## src/rtl/vca_mixer.sv

```systemverilog
// Multi-voice envelope scaler and mixer: one voice per cycle through a shared
// multiplier, summed, scaled by master volume and saturated to OUT_W bits.
module vca_mixer #(
    parameter int NUM_VOICES = 3,
    parameter int WAVE_W     = 12,
    parameter int ENV_W      = 8,
    parameter int VOL_W      = 4,
    parameter int OUT_W      = 16
) (
    input  logic                         clk,
    input  logic                         rst_n,
    input  logic                         sample_stb,
    input  logic [NUM_VOICES*WAVE_W-1:0] wave_in,
    input  logic [NUM_VOICES*ENV_W-1:0]  env_in,
    input  logic [NUM_VOICES-1:0]        voice_en,
    input  logic [VOL_W-1:0]             master_vol,
    output logic [OUT_W-1:0]             mix_out,
    output logic                         mix_valid,
    output logic                         busy,
    output logic                         overrun
);
    // state | meaning
    // IDLE  | waiting for sample_stb; inputs snapshotted on the strobe
    // SCALE | one voice per cycle: wave*env >> ENV_W added to acc if enabled
    // VOL   | acc * master_vol, saturate, publish mix_out with mix_valid

    localparam int ACC_W  = WAVE_W + $clog2(NUM_VOICES + 1);
    localparam int PROD_W = WAVE_W + ENV_W;
    localparam int P_W    = ACC_W + VOL_W;
    localparam int CMP_W  = ((P_W > OUT_W) ? P_W : OUT_W) + 1;
    localparam int CH_W   = (NUM_VOICES > 1) ? $clog2(NUM_VOICES) : 1;
    localparam logic [CH_W-1:0]  LAST_CH = CH_W'(NUM_VOICES - 1);
    localparam logic [CMP_W-1:0] MAX_OUT = {{(CMP_W - OUT_W){1'b0}}, {OUT_W{1'b1}}};

    typedef enum logic [1:0] {IDLE, SCALE, VOL} state_t;

    state_t                         state;
    logic [NUM_VOICES*WAVE_W-1:0]   wave_r;
    logic [NUM_VOICES*ENV_W-1:0]    env_r;
    logic [NUM_VOICES-1:0]          en_r;
    logic [VOL_W-1:0]               vol_r;
    logic [ACC_W-1:0]               acc;
    logic [CH_W-1:0]                ch;

    logic [WAVE_W-1:0]              wave_sel;
    logic [ENV_W-1:0]               env_sel;
    logic                           en_sel;
    logic [PROD_W-1:0]              prod;
    logic [WAVE_W-1:0]              scaled;
    logic [P_W-1:0]                 p;
    logic [CMP_W-1:0]               p_ext;
    logic                           sat;

    // Compare-based mux keeps the select legal for non-power-of-two voice counts.
    always_comb begin
        wave_sel = '0;
        env_sel  = '0;
        en_sel   = 1'b0;
        for (int i = 0; i < NUM_VOICES; i++) begin
            if (ch == CH_W'(i)) begin
                wave_sel = wave_r[i*WAVE_W +: WAVE_W];
                env_sel  = env_r[i*ENV_W +: ENV_W];
                en_sel   = en_r[i];
            end
        end
    end

    assign prod   = PROD_W'(wave_sel) * PROD_W'(env_sel);
    assign scaled = prod[ENV_W +: WAVE_W];
    assign p      = P_W'(acc) * P_W'(vol_r);
    assign p_ext  = CMP_W'(p);
    assign sat    = (p_ext > MAX_OUT);

    always_ff @(posedge clk) begin
        if (!rst_n) begin
            state     <= IDLE;
            wave_r    <= '0;
            env_r     <= '0;
            en_r      <= '0;
            vol_r     <= '0;
            acc       <= '0;
            ch        <= '0;
            mix_out   <= '0;
            mix_valid <= 1'b0;
            busy      <= 1'b0;
            overrun   <= 1'b0;
        end else begin
            mix_valid <= 1'b0;
            if (sample_stb && state != IDLE) begin
                overrun <= 1'b1;
            end
            case (state)
                IDLE: begin
                    if (sample_stb) begin
                        wave_r <= wave_in;
                        env_r  <= env_in;
                        en_r   <= voice_en;
                        vol_r  <= master_vol;
                        acc    <= '0;
                        ch     <= '0;
                        busy   <= 1'b1;
                        state  <= SCALE;
                    end
                end
                SCALE: begin
                    if (en_sel) begin
                        acc <= acc + ACC_W'(scaled);
                    end
                    if (ch == LAST_CH) begin
                        state <= VOL;
                    end else begin
                        ch <= ch + 1'b1;
                    end
                end
                VOL: begin
                    mix_out   <= sat ? {OUT_W{1'b1}} : p_ext[OUT_W-1:0];
                    mix_valid <= 1'b1;
                    busy      <= 1'b0;
                    state     <= IDLE;
                end
                default: begin
                    busy  <= 1'b0;
                    state <= IDLE;
                end
            endcase
        end
    end
endmodule

```

## config.mk

```make
export PLATFORM = asap7
export DESIGN_NAME = vca_mixer
export DESIGN_NICKNAME = d
export VERILOG_FILES = /design/src/rtl/vca_mixer.sv
export SDC_FILE = /design/constraint.sdc
export NUM_CORES = 1
export LEC_CHECK = 0
export ABC_AREA = 0
export BUFFER_PORTS_ARGS = -buffer_cell BUFx2_ASAP7_75t_R
export CAP_MARGIN = 5
export CORE_MARGIN = 2
export CORE_UTILIZATION = 55
export CORNER = BC
export DETAILED_ROUTE_END_ITERATION = 12
export PLACE_DENSITY = 0.84
export SYNTH_ARGS = -nofsm -noshare
export SYNTH_HDL_FRONTEND = slang
export SYNTH_SLANG_ARGS = --single-unit
```

## constraint.sdc

```tcl
# times in ps, capacitances in fF
create_clock -name clk -period 1030 [get_ports clk]
set_input_delay 154.5 -clock clk [delete_from_list [all_inputs] [get_ports clk]]
set_output_delay 154.5 -clock clk [all_outputs]
set_load 1 [all_outputs]
```

Yosys cells after proc, flatten, opt, wreduce, memory -nomap -nowiden
Index checks and enable logic that the tools add are counted.

Register bits after elaboration: 104. Input port bits: 70. Output and inout bits: 19.

$add $sub $neg: 2. Multiply operators: 2. Magnitude comparators: 1. Equal/unequal tests: 8. Mux-type cells: 22. Bitwise logic cells: 1. Reduce and logical (&&, ||, !) cells: 10.

Operators by type and width (count): $mux W12 (3); $mux W14 (2); $pmux W14 S2 (1); $mux W8 (3); $mul A12 B8 Y20 (1); $gt A18 B16 Y1 const B (1); $mul A14 B4 Y18 (1); $mux W16 (1); $add A14 B12 Y14 (1); $mux W2 (4); $ne A2 B2 Y1 const B (4); $pmux W2 S2 (2); $reduce_and A2 Y1 (3); $reduce_and A3 Y1 (2); $mux W1 (5); $eq A2 B1 Y1 const B (2); $eq A2 B2 Y1 const B (2); $logic_not A2 Y1 (2); $reduce_bool A2 Y1 (2); $add A2 B1 Y2 const B (1); $pmux W1 S2 (1); $logic_and A1 B1 Y1 (1); $not A1 Y1 (1).

Longest topological paths before layout
Gate-level depths: netlist (run 1).

Depth after elaboration: 8. Gate-level depth with buffers: 34. Depth with buffers taken out: 30.

Worst setup path after synthesis (run 1)
Ideal clock, no wire load.

Path kind: reg2reg. Start: reg ch[0]. End: reg acc[10]. Arrival time: 804.8 ps. Path slack: 211.1 ps. Cell stages (with the launch flop): 35. Path buffers: 4. Path through: DFFHQNx1 > INVx3 > BUFx4f > AND2x2 > BUFx2 > AO32x1 > BUFx2 > BUFx2 > AND2x2 > FAx1 > INVx1 > FAx1 > INVx1 > FAx1 > INVx1 > FAx1 > XOR2x2 > NAND2x1 > OR2x2 > AO21x1 > OAI21x1 > OR3x1 > XNOR2x2 > OA22x2 > AO22x1 > FAx1 > INVx1 > AND2x2 > OR5x1 > AND4x1 > OR4x1 > OA31x2 > AND3x1 > OR4x1 > NAND3x1.

Word-level cells in the longest chain between the ends: 8. Elaborated cells between the ends (all ways): 18.

Ends and longest elaborated chain: from (decl) (line 43) `logic [CH_W-1:0] ch;`; from (signal assigned) (line 112) `ch <= ch + 1'b1;`; $logic_not A2 Y1 (line 60) `if (ch == CH_W'(i)) begin`; $mux W12 / $mux W8 (equally long branches) (3 in a row) (line 60); $mul A12 B8 Y20 (line 68) `assign prod = PROD_W'(wave_sel) * PROD_W'(env_sel);`; $add A14 B12 Y14 (line 107) `acc <= acc + ACC_W'(scaled);`; $mux W14 (line 106) `if (en_sel) begin`; $pmux W14 S2 (line 92) `case (state)`; to (signal assigned) (line 107); to (decl) (line 42) `logic [ACC_W-1:0] acc;`.

Several ways; a longest one is shown, not always the timed one. The select of a mux whose other input is x is not followed. A chain may end at the register's enable or synchronous reset.

Worst setup path in the final report (run 1)
Start: reg ch[1]. End: reg acc[10].

The elaborated chain is that of the path after synthesis.

==> flow_summary.toml, run 1 <==
[clock_network]
cts_tree = "done"
root_buffer = "BUFx4"
clkLatencyLatePin_ps = 53
cts_buffers = 9
clk_pin_slew_worst_paths_ps = 26
cts_hold_buf = 0
cts_setup_buffers = 0
cts_max_path_buffers = 2
htree_levels = 3
cts.sinks = 104
cts_resized = 0

[synthesis]
async_flop_share_pct = 0
synth-main-ff-cell = "DFFHQNx1"
syn_area_per_cell_sq_um = 0.119
yosysTopAreaCellShare_pct = 19.8
ys.warnings.count = 1
yosysSeqAreaShare_pct = 19.8
synth_cell_type_count = 47
syn_inst = 1285
synth_area_leaders = "DFFHQNx1 (20%), FAx1 (11%), NAND2x1 (7.1%)"
syn_area_sq_um = 153
synth_nets = 1434
ys_ff_latch = 104
synth_top_area_cell = "DFFHQNx1"

[setup_path]
cp.required_ps = 1072
cp_slowest_stage_delay_ps = 83
slowest_stage = "DFFHQNx1"
start_kind = "flop"
cp-end-kind = "flop"
cp_data_arrival_time_ps = 954
cpMostUsedCell = "FAx1"
critPathKind = "flop to flop"
ff2ff_setup_slack_ps = 118
path_max_fanout = 29

[timing]
slew_headroom_pct = 21.7
drv_slew = 0
clock_skew_ps = 5.27
fmax_mhz = 1100
worstMarginPinSlew_ps = 251
rsz0062_at_grt = "false"
final-setup-viol-count = 0
min_period_ps = 912
hold_violations = 0
setup_ws_ps = 118
tns_ps = 0
whs_ps = 38.7
period_share_pct = 88.6

[floorplan]
core_sq_um = 274
ios = 89
dieArea_sq_um = 428
die_w_um = 20.7
start_util_pct = 55.9
num_rows = 61
die_y_um = 20.7

[routing]
dr.first_iter.drc_count = 368
post_drt_wl_per_cell_um = 2.02
routed-wl-m4_um = 306
antenna_left = 0
drc = 0
drt-total-wl_mm = 2.89
wl_m2_mm = 1.00
drt_pass1_iterations = 4
routed_via_density = 7.48
wl_m3_mm = 1.52
vias = 10700

[placement]
dp_slack_ps = 126
place.gp.congestion = 0.593
hpwlAfterDp_mm = 2.35
io_buffers = 88
dpl-instance-area_sq_um = 157

[finish]
area_growth_pct = 4.54
num_antenna_cells = 0
fin_nets = 1454
drive_gt1_share_pct = 40.6
fin_area_sq_um = 160

[outcome]
status = "finished clean"

[pwr]
power_density_nw_per_um2 = 3270
vdd_drop_max_v = 0.00158
swShare_pct = 36.9
seqPwrFrac_pct = 33.9
combPwrFrac_pct = 42.9
internal-power_w = 0.000330
p_switching_w = 0.000193
power.share.clock_pct = 23.2
leakage_nw = 114

[job]
drv_cap = 0

[global_route]
grt_pass1_wl_mm = 4.74
grt_max_degree = 90
grt_usage_pct = 8.06
grt_overflow_total = 0
grt_pass1_vias = 10100

[hold_path]
hp-class = "flop to flop"
[per-layer routing]
metal | part of all wire [%] | track usage, % | vias to the layer above
M5 | 1.9 | 1.43 | 0
M6 | 0 | 0 | 0
M1 | - | - | 4141
M4 | 11 | 3.11 | 72
M7 | 0 | 0 | -
M3 | 53 | 17.8 | 600
M2 | 35 | 16.6 | 5884
[cell type report]
type | count | area, sq um
clock buffer | 12 | 2.23
clock inverter | 3 | 0.744
fill | 1379 | 114
inverter | 168 | 7.39
multi-input combinational | 931 | 109
sequential | 104 | 30.3
tap | 122 | 3.56
timing repair buffer | 91 | 6.68
[worst max-delay path, delay by kind of cell, from the launching register on]
| kind | cells | cell delay [ps] |
|---|---|---|
| AND/OR/NAND/NOR | 12 | 280 |
| AO/OA/AOI/OAI | 6 | 147 |
| buffers and inverters | 4 | 103 |
| flip-flops | 1 | 83 |
| XOR/XNOR | 4 | 114 |
| adder cells (fa/ha/maj) | 4 | 159 |
[logic make-up (layout without fill, tap and decap cells)]
| kind of cell | count (synthesis) | count (layout) | share of synthesized area [%] |
|---|---|---|---|
| compound gates | 272 | 272 | 22.1 |
| xor+xnor | 87 | 87 | 9.14 |
| flops | 104 | 104 | 19.8 |
| buf+inv | 250 | 274 | 8.92 |
| fa+ha+maj | 111 | 111 | 13.3 |
| simple gates | 461 | 461 | 26.8 |
[placed cells by master (no fill, tap or decap), drive strengths merged]
| cell | synthesis | layout |
|---|---|---|
| INV | 168 | 169 |
| NAND2 | 125 | 125 |
| AND2 | 104 | 104 |
| DFFHQN | 104 | 104 |
| BUF | 82 | 103 |
| OA211 | 83 | 83 |
| FA | 79 | 79 |
| NOR2 | 69 | 69 |
| XNOR2 | 66 | 66 |
| AO21 | 52 | 52 |
| OR2 | 50 | 50 |
| AND3 | 41 | 41 |
| OR3 | 39 | 39 |
| OA21 | 34 | 34 |
| MAJ | 32 | 32 |
| XOR2 | 21 | 21 |
| AND4 | 17 | 17 |
| AO32 | 16 | 16 |
| OAI21 | 14 | 14 |
| AO211 | 13 | 13 |
| AO22 | 11 | 11 |
| OR4 | 10 | 10 |
| AOI211 | 7 | 7 |
| OA31 | 7 | 7 |
| AOI21 | 6 | 6 |
| AO221 | 6 | 6 |
| OAI22 | 5 | 5 |
| AO222 | 4 | 4 |
| OA22 | 4 | 4 |
| AOI22 | 3 | 3 |
| NOR3 | 3 | 3 |
| OA33 | 2 | 2 |
| AOI221 | 2 | 2 |
| AO31 | 2 | 2 |
| CKINVDC | 0 | 2 |
| AND5 | 1 | 1 |
| OA222 | 1 | 1 |
| OR5 | 1 | 1 |
| NAND3 | 1 | 1 |
[Yosys cell counts (13+ instances only)]
cell type,n
FAx1,79
AND2x2,104
OA211x2,83
AO32x1,16
AND4x1,17
NOR2x1,69
OAI21x1,14
AO21x1,52
OR3x1,38
OA21x2,34
BUFx2,76
AO211x2,13
DFFHQNx1,104
INVx1,166
AND3x1,41
MAJx2,32
XNOR2x2,64
OR2x2,50
NAND2x1,125
XOR2x2,20
[metrics by stage]
step	power [W]	utilization [%]	std cells
global route	0.000538	58.5	1431
CTS	0.000523	58.5	1431
floorplan	0.000388	-	1285
detailed placement	0.000407	57.4	1416
global placement	0.000404	57.4	1416
finish	0.000524	58.5	1431
[worst paths after layout]
| kind | from | to | cells past startpoint |
|---|---|---|---|
| setup / recovery | ch[1] | acc[10] | 30 |
| hold / removal | overrun | overrun | 1 |
| setup reg to reg | ch[1] | acc[10] | 30 |
| hold reg to reg | overrun | overrun | 1 |
[power groups by stage]
stage / clock [W] / sequential (W) / combinational, W
after floorplan: 0 / 0.000176 / 0.000212
after global placement: 0 / 0.000183 / 0.000221
after detailed placement: 0 / 0.000183 / 0.000223
after CTS: 0.000122 / 0.000177 / 0.000223
after global routing: 0.000126 / 0.000178 / 0.000234
final: 0.000122 / 0.000178 / 0.000225
[registers in the layout (all words and copies together), names as in the netlist]
register / flops
state: 2
vol_r: 4
mix_out: 16
mix_valid: 1
busy: 1
env_r: 24
ch: 2
en_r: 3
overrun: 1
wave_r: 36
acc: 14
(Power assumes the default switching activity.)
==> run 2, diff against run 1 <==
--- a/config.mk
+++ b/config.mk
@@ -12,6 +12,7 @@
 export CORE_UTILIZATION = 55
 export CORNER = BC
 export DETAILED_ROUTE_END_ITERATION = 12
+export GPL_ROUTABILITY_DRIVEN = 0
 export PLACE_DENSITY = 0.84
 export SYNTH_ARGS = -nofsm -noshare
 export SYNTH_HDL_FRONTEND = slang
==> constraint.sdc (replaced) <==
# times in ps, capacitances in fF
create_clock -name clk -period 1120 [get_ports clk]
set_input_delay 168 -clock clk [delete_from_list [all_inputs] [get_ports clk]]
set_output_delay 168 -clock clk [all_outputs]
set_load 1 [all_outputs]
==> run 2 against run 1 <==
Against the previous run:
- sequential share of layout area hardly changed
- combinational power down 8%
- die area unchanged
- clock skew down 0.24 ps
- setup slack gained 87 ps
- sequential power down 8%
- power decreased by 11%
- critical path type unchanged
- highest routed layer unchanged
==> flow_summary.toml, run 2 (synthesis gave the netlist of run 1 again) <==
[setup_path]
path_buf_inv = 4
cp_data_arrival_time_ps = 957
cp-end-kind = "flop"
cpMostUsedCell = "FAx1"
cp.required_ps = 1163
slowest_stage = "DFFHQNx1"
path_max_fanout = 25
cp_top_family = "simple AND/OR/NAND/NOR gates"
cp_slowest_stage_delay_ps = 91
start_kind = "flop"
cp.depth = 30
critPathKind = "flop to flop"
worstRegToRegCells = 30

[timing]
min_period_ps = 915
fmax_mhz = 1090
tns_ps = 0
drv_slew = 0
period_share_pct = 81.7
slew_headroom_pct = 31.8
setup_ws_ps = 205
worstMarginPinSlew_ps = 218
clock_skew_ps = 5.03
final-setup-viol-count = 0
hold_violations = 0
rsz0062_at_grt = "false"

[clock_network]
cts_max_path_buffers = 2
cts_buffers = 9
root_buffer = "BUFx4"
htree_levels = 3
clk_pin_slew_worst_paths_ps = 26
cts.sinks = 104
clkLatencyLatePin_ps = 54
cts_setup_buffers = 0
cts_hold_buf = 0
cts_tree = "done"
cts_resized = 0

[finish]
fin_area_sq_um = 160
regMostFlops = "wave_r"
area_growth_pct = 4.27
fin_nets = 1454
drive_gt1_share_pct = 40.7
fin_cells = 1432
num-fill-cells = 1335
final_cell_mix = "INVx1 (166), NAND2x1 (125), AND2x2 (104), DFFHQNx1 (104), BUFx2 (88)"
layout_commonest_cell = "INVx1"
largest_reg_flops = 36
num_antenna_cells = 0
reg_top3 = "wave_r (36), env_r (24), mix_out (16)"

[hold_path]
min_path_cells = 1
hp-class = "flop to flop"

[placement]
dp_slack_ps = 216
dpl-instance-area_sq_um = 157
placed_cells_incl_taps = 1416
hpwlAfterDp_mm = 2.32
io_buffers = 88

[routing]
routed_via_density = 7.41
antenna_left = 0
vias = 10600
wl_m2_mm = 1.00
drt-total-wl_mm = 2.83
drc = 0
dr.first_iter.drc_count = 296
routed-wl-m4_um = 292
post_drt_wl_per_cell_um = 1.98
wl_m3_mm = 1.49
drt_pass1_iterations = 4

[pwr]
vdd_drop_max_v = 0.00131
leakage_nw = 113
power_density_nw_per_um2 = 2920
p_total_w = 0.000466

[floorplan]
ios = 89
die_y_um = 20.7
die_w_um = 20.7
num_rows = 61
start_util_pct = 55.9
core_sq_um = 274
dieArea_sq_um = 428

[global_route]
grt_max_degree = 116
grt_pass1_wl_mm = 4.68
grt_pass1_vias = 9896
grt_usage_pct = 7.96
grt_overflow_total = 0

[outcome]
status = "finished clean"

[job]
drv_cap = 0
run 2: metrics by stage:
stage / util [%] / hold WS [ps]
floorplan: - / 35.3
global placement: 57.4 / 38.2
detailed placement: 57.4 / 38.3
CTS: 58.3 / 39.1
global route: 58.3 / 41.6
finish: 58.3 / 39.2
run 2: cell type report:
cell class / instances / area [sq um] / area share (%)
clock buffers: 11 / 1.47 / 0.922
repair buffers: 91 / 6.74 / 4.22
inverters: 168 / 7.39 / 4.63
clock inverters: 5 / 1.04 / 0.648
well taps: 122 / 3.56 / 2.23
flip-flops and latches: 104 / 30.3 / 19.0
multi-input cells: 931 / 109 / 68.4
run 2: where the power goes:
part / total [W] / leakage (nW) / switching, W / internal [W]
logic: 0.000206 / 94.4 / 0.000111 / 0.0000954
registers: 0.000163 / 16.9 / 0.0000126 / 0.000151
clock network: 0.0000962 / 1.79 / 0.0000575 / 0.0000387
total: 0.000466 / 113 / 0.000181 / 0.000285
run 2: metal layers:
metal | up-vias | global-route usage, % | part of all wire [%]
M1 | 4138 | - | -
M2 | 5867 | 16.7 | 35
M3 | 558 | 17.4 | 53
M4 | 51 | 3.15 | 10
M5 | 0 | 1.23 | 1.5
M6 | 0 | 0 | 0
M7 | - | 0 | 0
run 2: worst paths after layout:
kind | startpoint | to | slack (ps)
hold / removal | overrun | overrun | 39
setup / recovery | ch[0] | acc[10] | 205
hold reg to reg | overrun | overrun | 39
setup reg to reg | ch[0] | acc[10] | 205
==> run 3, diff against run 2 <==
--- a/config.mk
+++ b/config.mk
@@ -5,7 +5,7 @@
 export SDC_FILE = /design/constraint.sdc
 export NUM_CORES = 1
 export LEC_CHECK = 0
-export ABC_AREA = 0
+export ABC_AREA = 1
 export BUFFER_PORTS_ARGS = -buffer_cell BUFx2_ASAP7_75t_R
 export CAP_MARGIN = 5
 export CORE_MARGIN = 2
==> constraint.sdc (replaced) <==
# times in ps, capacitances in fF
create_clock -name clk -period 850 [get_ports clk]
set_input_delay 127.5 -clock clk [delete_from_list [all_inputs] [get_ports clk]]
set_output_delay 127.5 -clock clk [all_outputs]
set_load 1 [all_outputs]
==> run 3 against run 2 <==
Against the previous run:
- sequential power up 30%
- clock power is 53% higher
- critical path depth shrank 2
- global-route usage about the same
- core utilization increased by 1.2 points
- largest power group unchanged
==> flow_summary.toml, run 3 <==
[synthesis]
yosysTopAreaCellShare_pct = 20.3
synth_area_leaders = "DFFHQNx1 (20%), FAx1 (11%), NOR2x1 (10%)"
ys.warnings.count = 1
synth.most_common_cell = "INVx1"
synth_top_area_cell = "DFFHQNx1"
yosysSeqAreaShare_pct = 20.3
synth_compound_area_share_pct = 23.2
syn_area_per_cell_sq_um = 0.113
async_flop_share_pct = 0
synth_cell_type_count = 35
synth_comb_area_leader = "simple AND/OR/NAND/NOR gates"
synth-main-ff-cell = "DFFHQNx1"
syn_area_sq_um = 150
syn_inst = 1324
synth_xor_area_share_pct = 8.30
ys_ff_latch = 104
synth_nets = 1473
ys_top_cells_by_count = "INVx1 (251), NOR2x1 (171), NAND2x1 (127)"
synthAdderAreaFrac_pct = 10.9
synth-simple-area-share_pct = 26.7

[timing]
hold_violations = 0
fmax_mhz = 1280
whs_ps = 46.0
drv_slew = 0
tns_ps = 0
worstMarginPinSlew_ps = 300
min_period_ps = 783
rsz0062_at_grt = "false"
slew_headroom_pct = 6.10
setup_ws_ps = 67.4
final-setup-viol-count = 0
clock_skew_ps = 7.38
period_share_pct = 92.1

[floorplan]
die_y_um = 20.5
ios = 89
core_sq_um = 266
die_w_um = 20.5
start_util_pct = 56.3
num_rows = 60
dieArea_sq_um = 420

[routing]
dr.first_iter.drc_count = 193
drc = 0
post_drt_wl_per_cell_um = 1.78
vias = 10100
drt-total-wl_mm = 2.66
antenna_left = 0
drt_pass1_iterations = 4
routed_via_density = 6.79

[clock_network]
clk_pin_slew_worst_paths_ps = 25
cts_setup_buffers = 0
htree_levels = 3
root_buffer = "BUFx4"
cts_buffers = 9
cts.sinks = 104
cts_max_path_buffers = 2
cts_resized = 0
cts_hold_buf = 0
cts_tree = "done"
clkLatencyLatePin_ps = 55

[finish]
largest_reg_flops = 36
regMostFlops = "wave_r"
reg_top3 = "wave_r (36), env_r (24), mix_out (16)"
num_antenna_cells = 0
fin_nets = 1518
area_growth_pct = 5.68
final_cell_mix = "INVx1 (250), NOR2x1 (171), NAND2x1 (127)"
layout_commonest_cell = "INVx1"
drive_gt1_share_pct = 31.4
fin_cells = 1493

[placement]
io_buffers = 88
placed_cells_incl_taps = 1478
dp_slack_ps = 67.6
hpwlAfterDp_mm = 2.21

[setup_path]
startpoint = "ch[1]"
r2r_start = "ch[1]"
ff2ff_setup_slack_ps = 67
worstRegToRegCells = 28
path_max_fanout = 13
start_kind = "flop"
critPathKind = "flop to flop"
cp-end-kind = "flop"
cp_slowest_stage_delay_ps = 86
worstReg2RegEnd = "acc[6]"
cp_data_arrival_time_ps = 820
slowest_stage = "DFFHQNx1"
cp.required_ps = 888

[pwr]
vdd_drop_max_v = 0.00149
leakage_nw = 106
power_density_nw_per_um2 = 3940

[hold_path]
min_path_cells = 2
hp-class = "flop to flop"
min-delay-start = "mix_out[3]"
holdPathEnd = "mix_out[3]"

[global_route]
grt_overflow_total = 0
grt_pass1_vias = 9622
grt_usage_pct = 7.93
grt_max_degree = 88
grt_pass1_wl_mm = 4.49

[job]
drv_cap = 0

[outcome]
status = "finished clean"
==> run 3: changes by cell type after synthesis, sizes merged, moves of 36 or more <==
| cell | change |
|---|---|
| INV | +88 |
| OA211 | -59 |
| OA21 | +82 |
| NOR2 | +109 |
| AOI21 | +63 |
| XOR2 | +44 |
| XNOR2 | -54 |
| OR3 | -39 |
| OR2 | -36 |
==> run 3: stage by stage <==
step | power [W] | utilization (%) | instance area (sq um)
global route | 0.000642 | 59.5 | 158
CTS | 0.000624 | 59.5 | 158
detailed placement | 0.000483 | 58.4 | 155
floorplan | 0.000461 | - | 150
global placement | 0.000480 | 58.4 | 155
finish | 0.000624 | 59.5 | 158
==> run 3: how the worst max path moves through the flow <==
stage                     endpoint  slack [ps]  cells after the start
after floorplan            acc[13]         187                     31
after global placement     acc[13]          90                     30
after detailed placement   acc[12]          68                     30
final                       acc[6]          67                     28
after global routing        acc[6]          40                     28
after CTS                   acc[6]          67                     28
==> run 3: per-layer routing <==
metal	GRT usage [%]	vias to the layer above	routed length, um
M7	0	-	0
M6	0	0	0
M5	1.79	0	90
M4	2.35	60	245
M3	16.9	516	1380
M2	17.3	5559	944
M1	-	3998	-
==> run 3: logic make-up after synthesis <==
family | after synthesis
and+or+nand+nor | 432
AOI/OAI and AO/OA | 318
buffers and inverters | 312
DFF | 104
adders and majority gates | 81
xor gates and xnor gates | 77
==> run 3: worst max-delay path, delay by kind of cell, from the launching register on <==
family / cells / cell delay, ps
XOR/XNOR: 3 / 89
AO/OA/AOI/OAI: 6 / 106
flip-flops: 1 / 86
adder cells (fa/ha/maj): 5 / 169
AND/OR/NAND/NOR: 9 / 199
buffers and inverters: 5 / 108
==> run 3: cell type report <==
type	instances	area, sq um
Fill cell	1357	108
Sequential cell	104	30.3
Timing Repair Buffer	90	6.59
Inverter	256	11.3
Tap cell	120	3.50
Multi-Input combinational cell	908	103
Clock inverter	3	0.744
Clock buffer	12	2.23
==> run 3: power breakdown <==
part | internal, W | leakage [nW] | switching (W)
logic | 0.000111 | 86.5 | 0.000154
registers | 0.000199 | 16.9 | 0.0000128
clock network | 0.0000761 | 2.37 | 0.0000705
total | 0.000387 | 106 | 0.000237
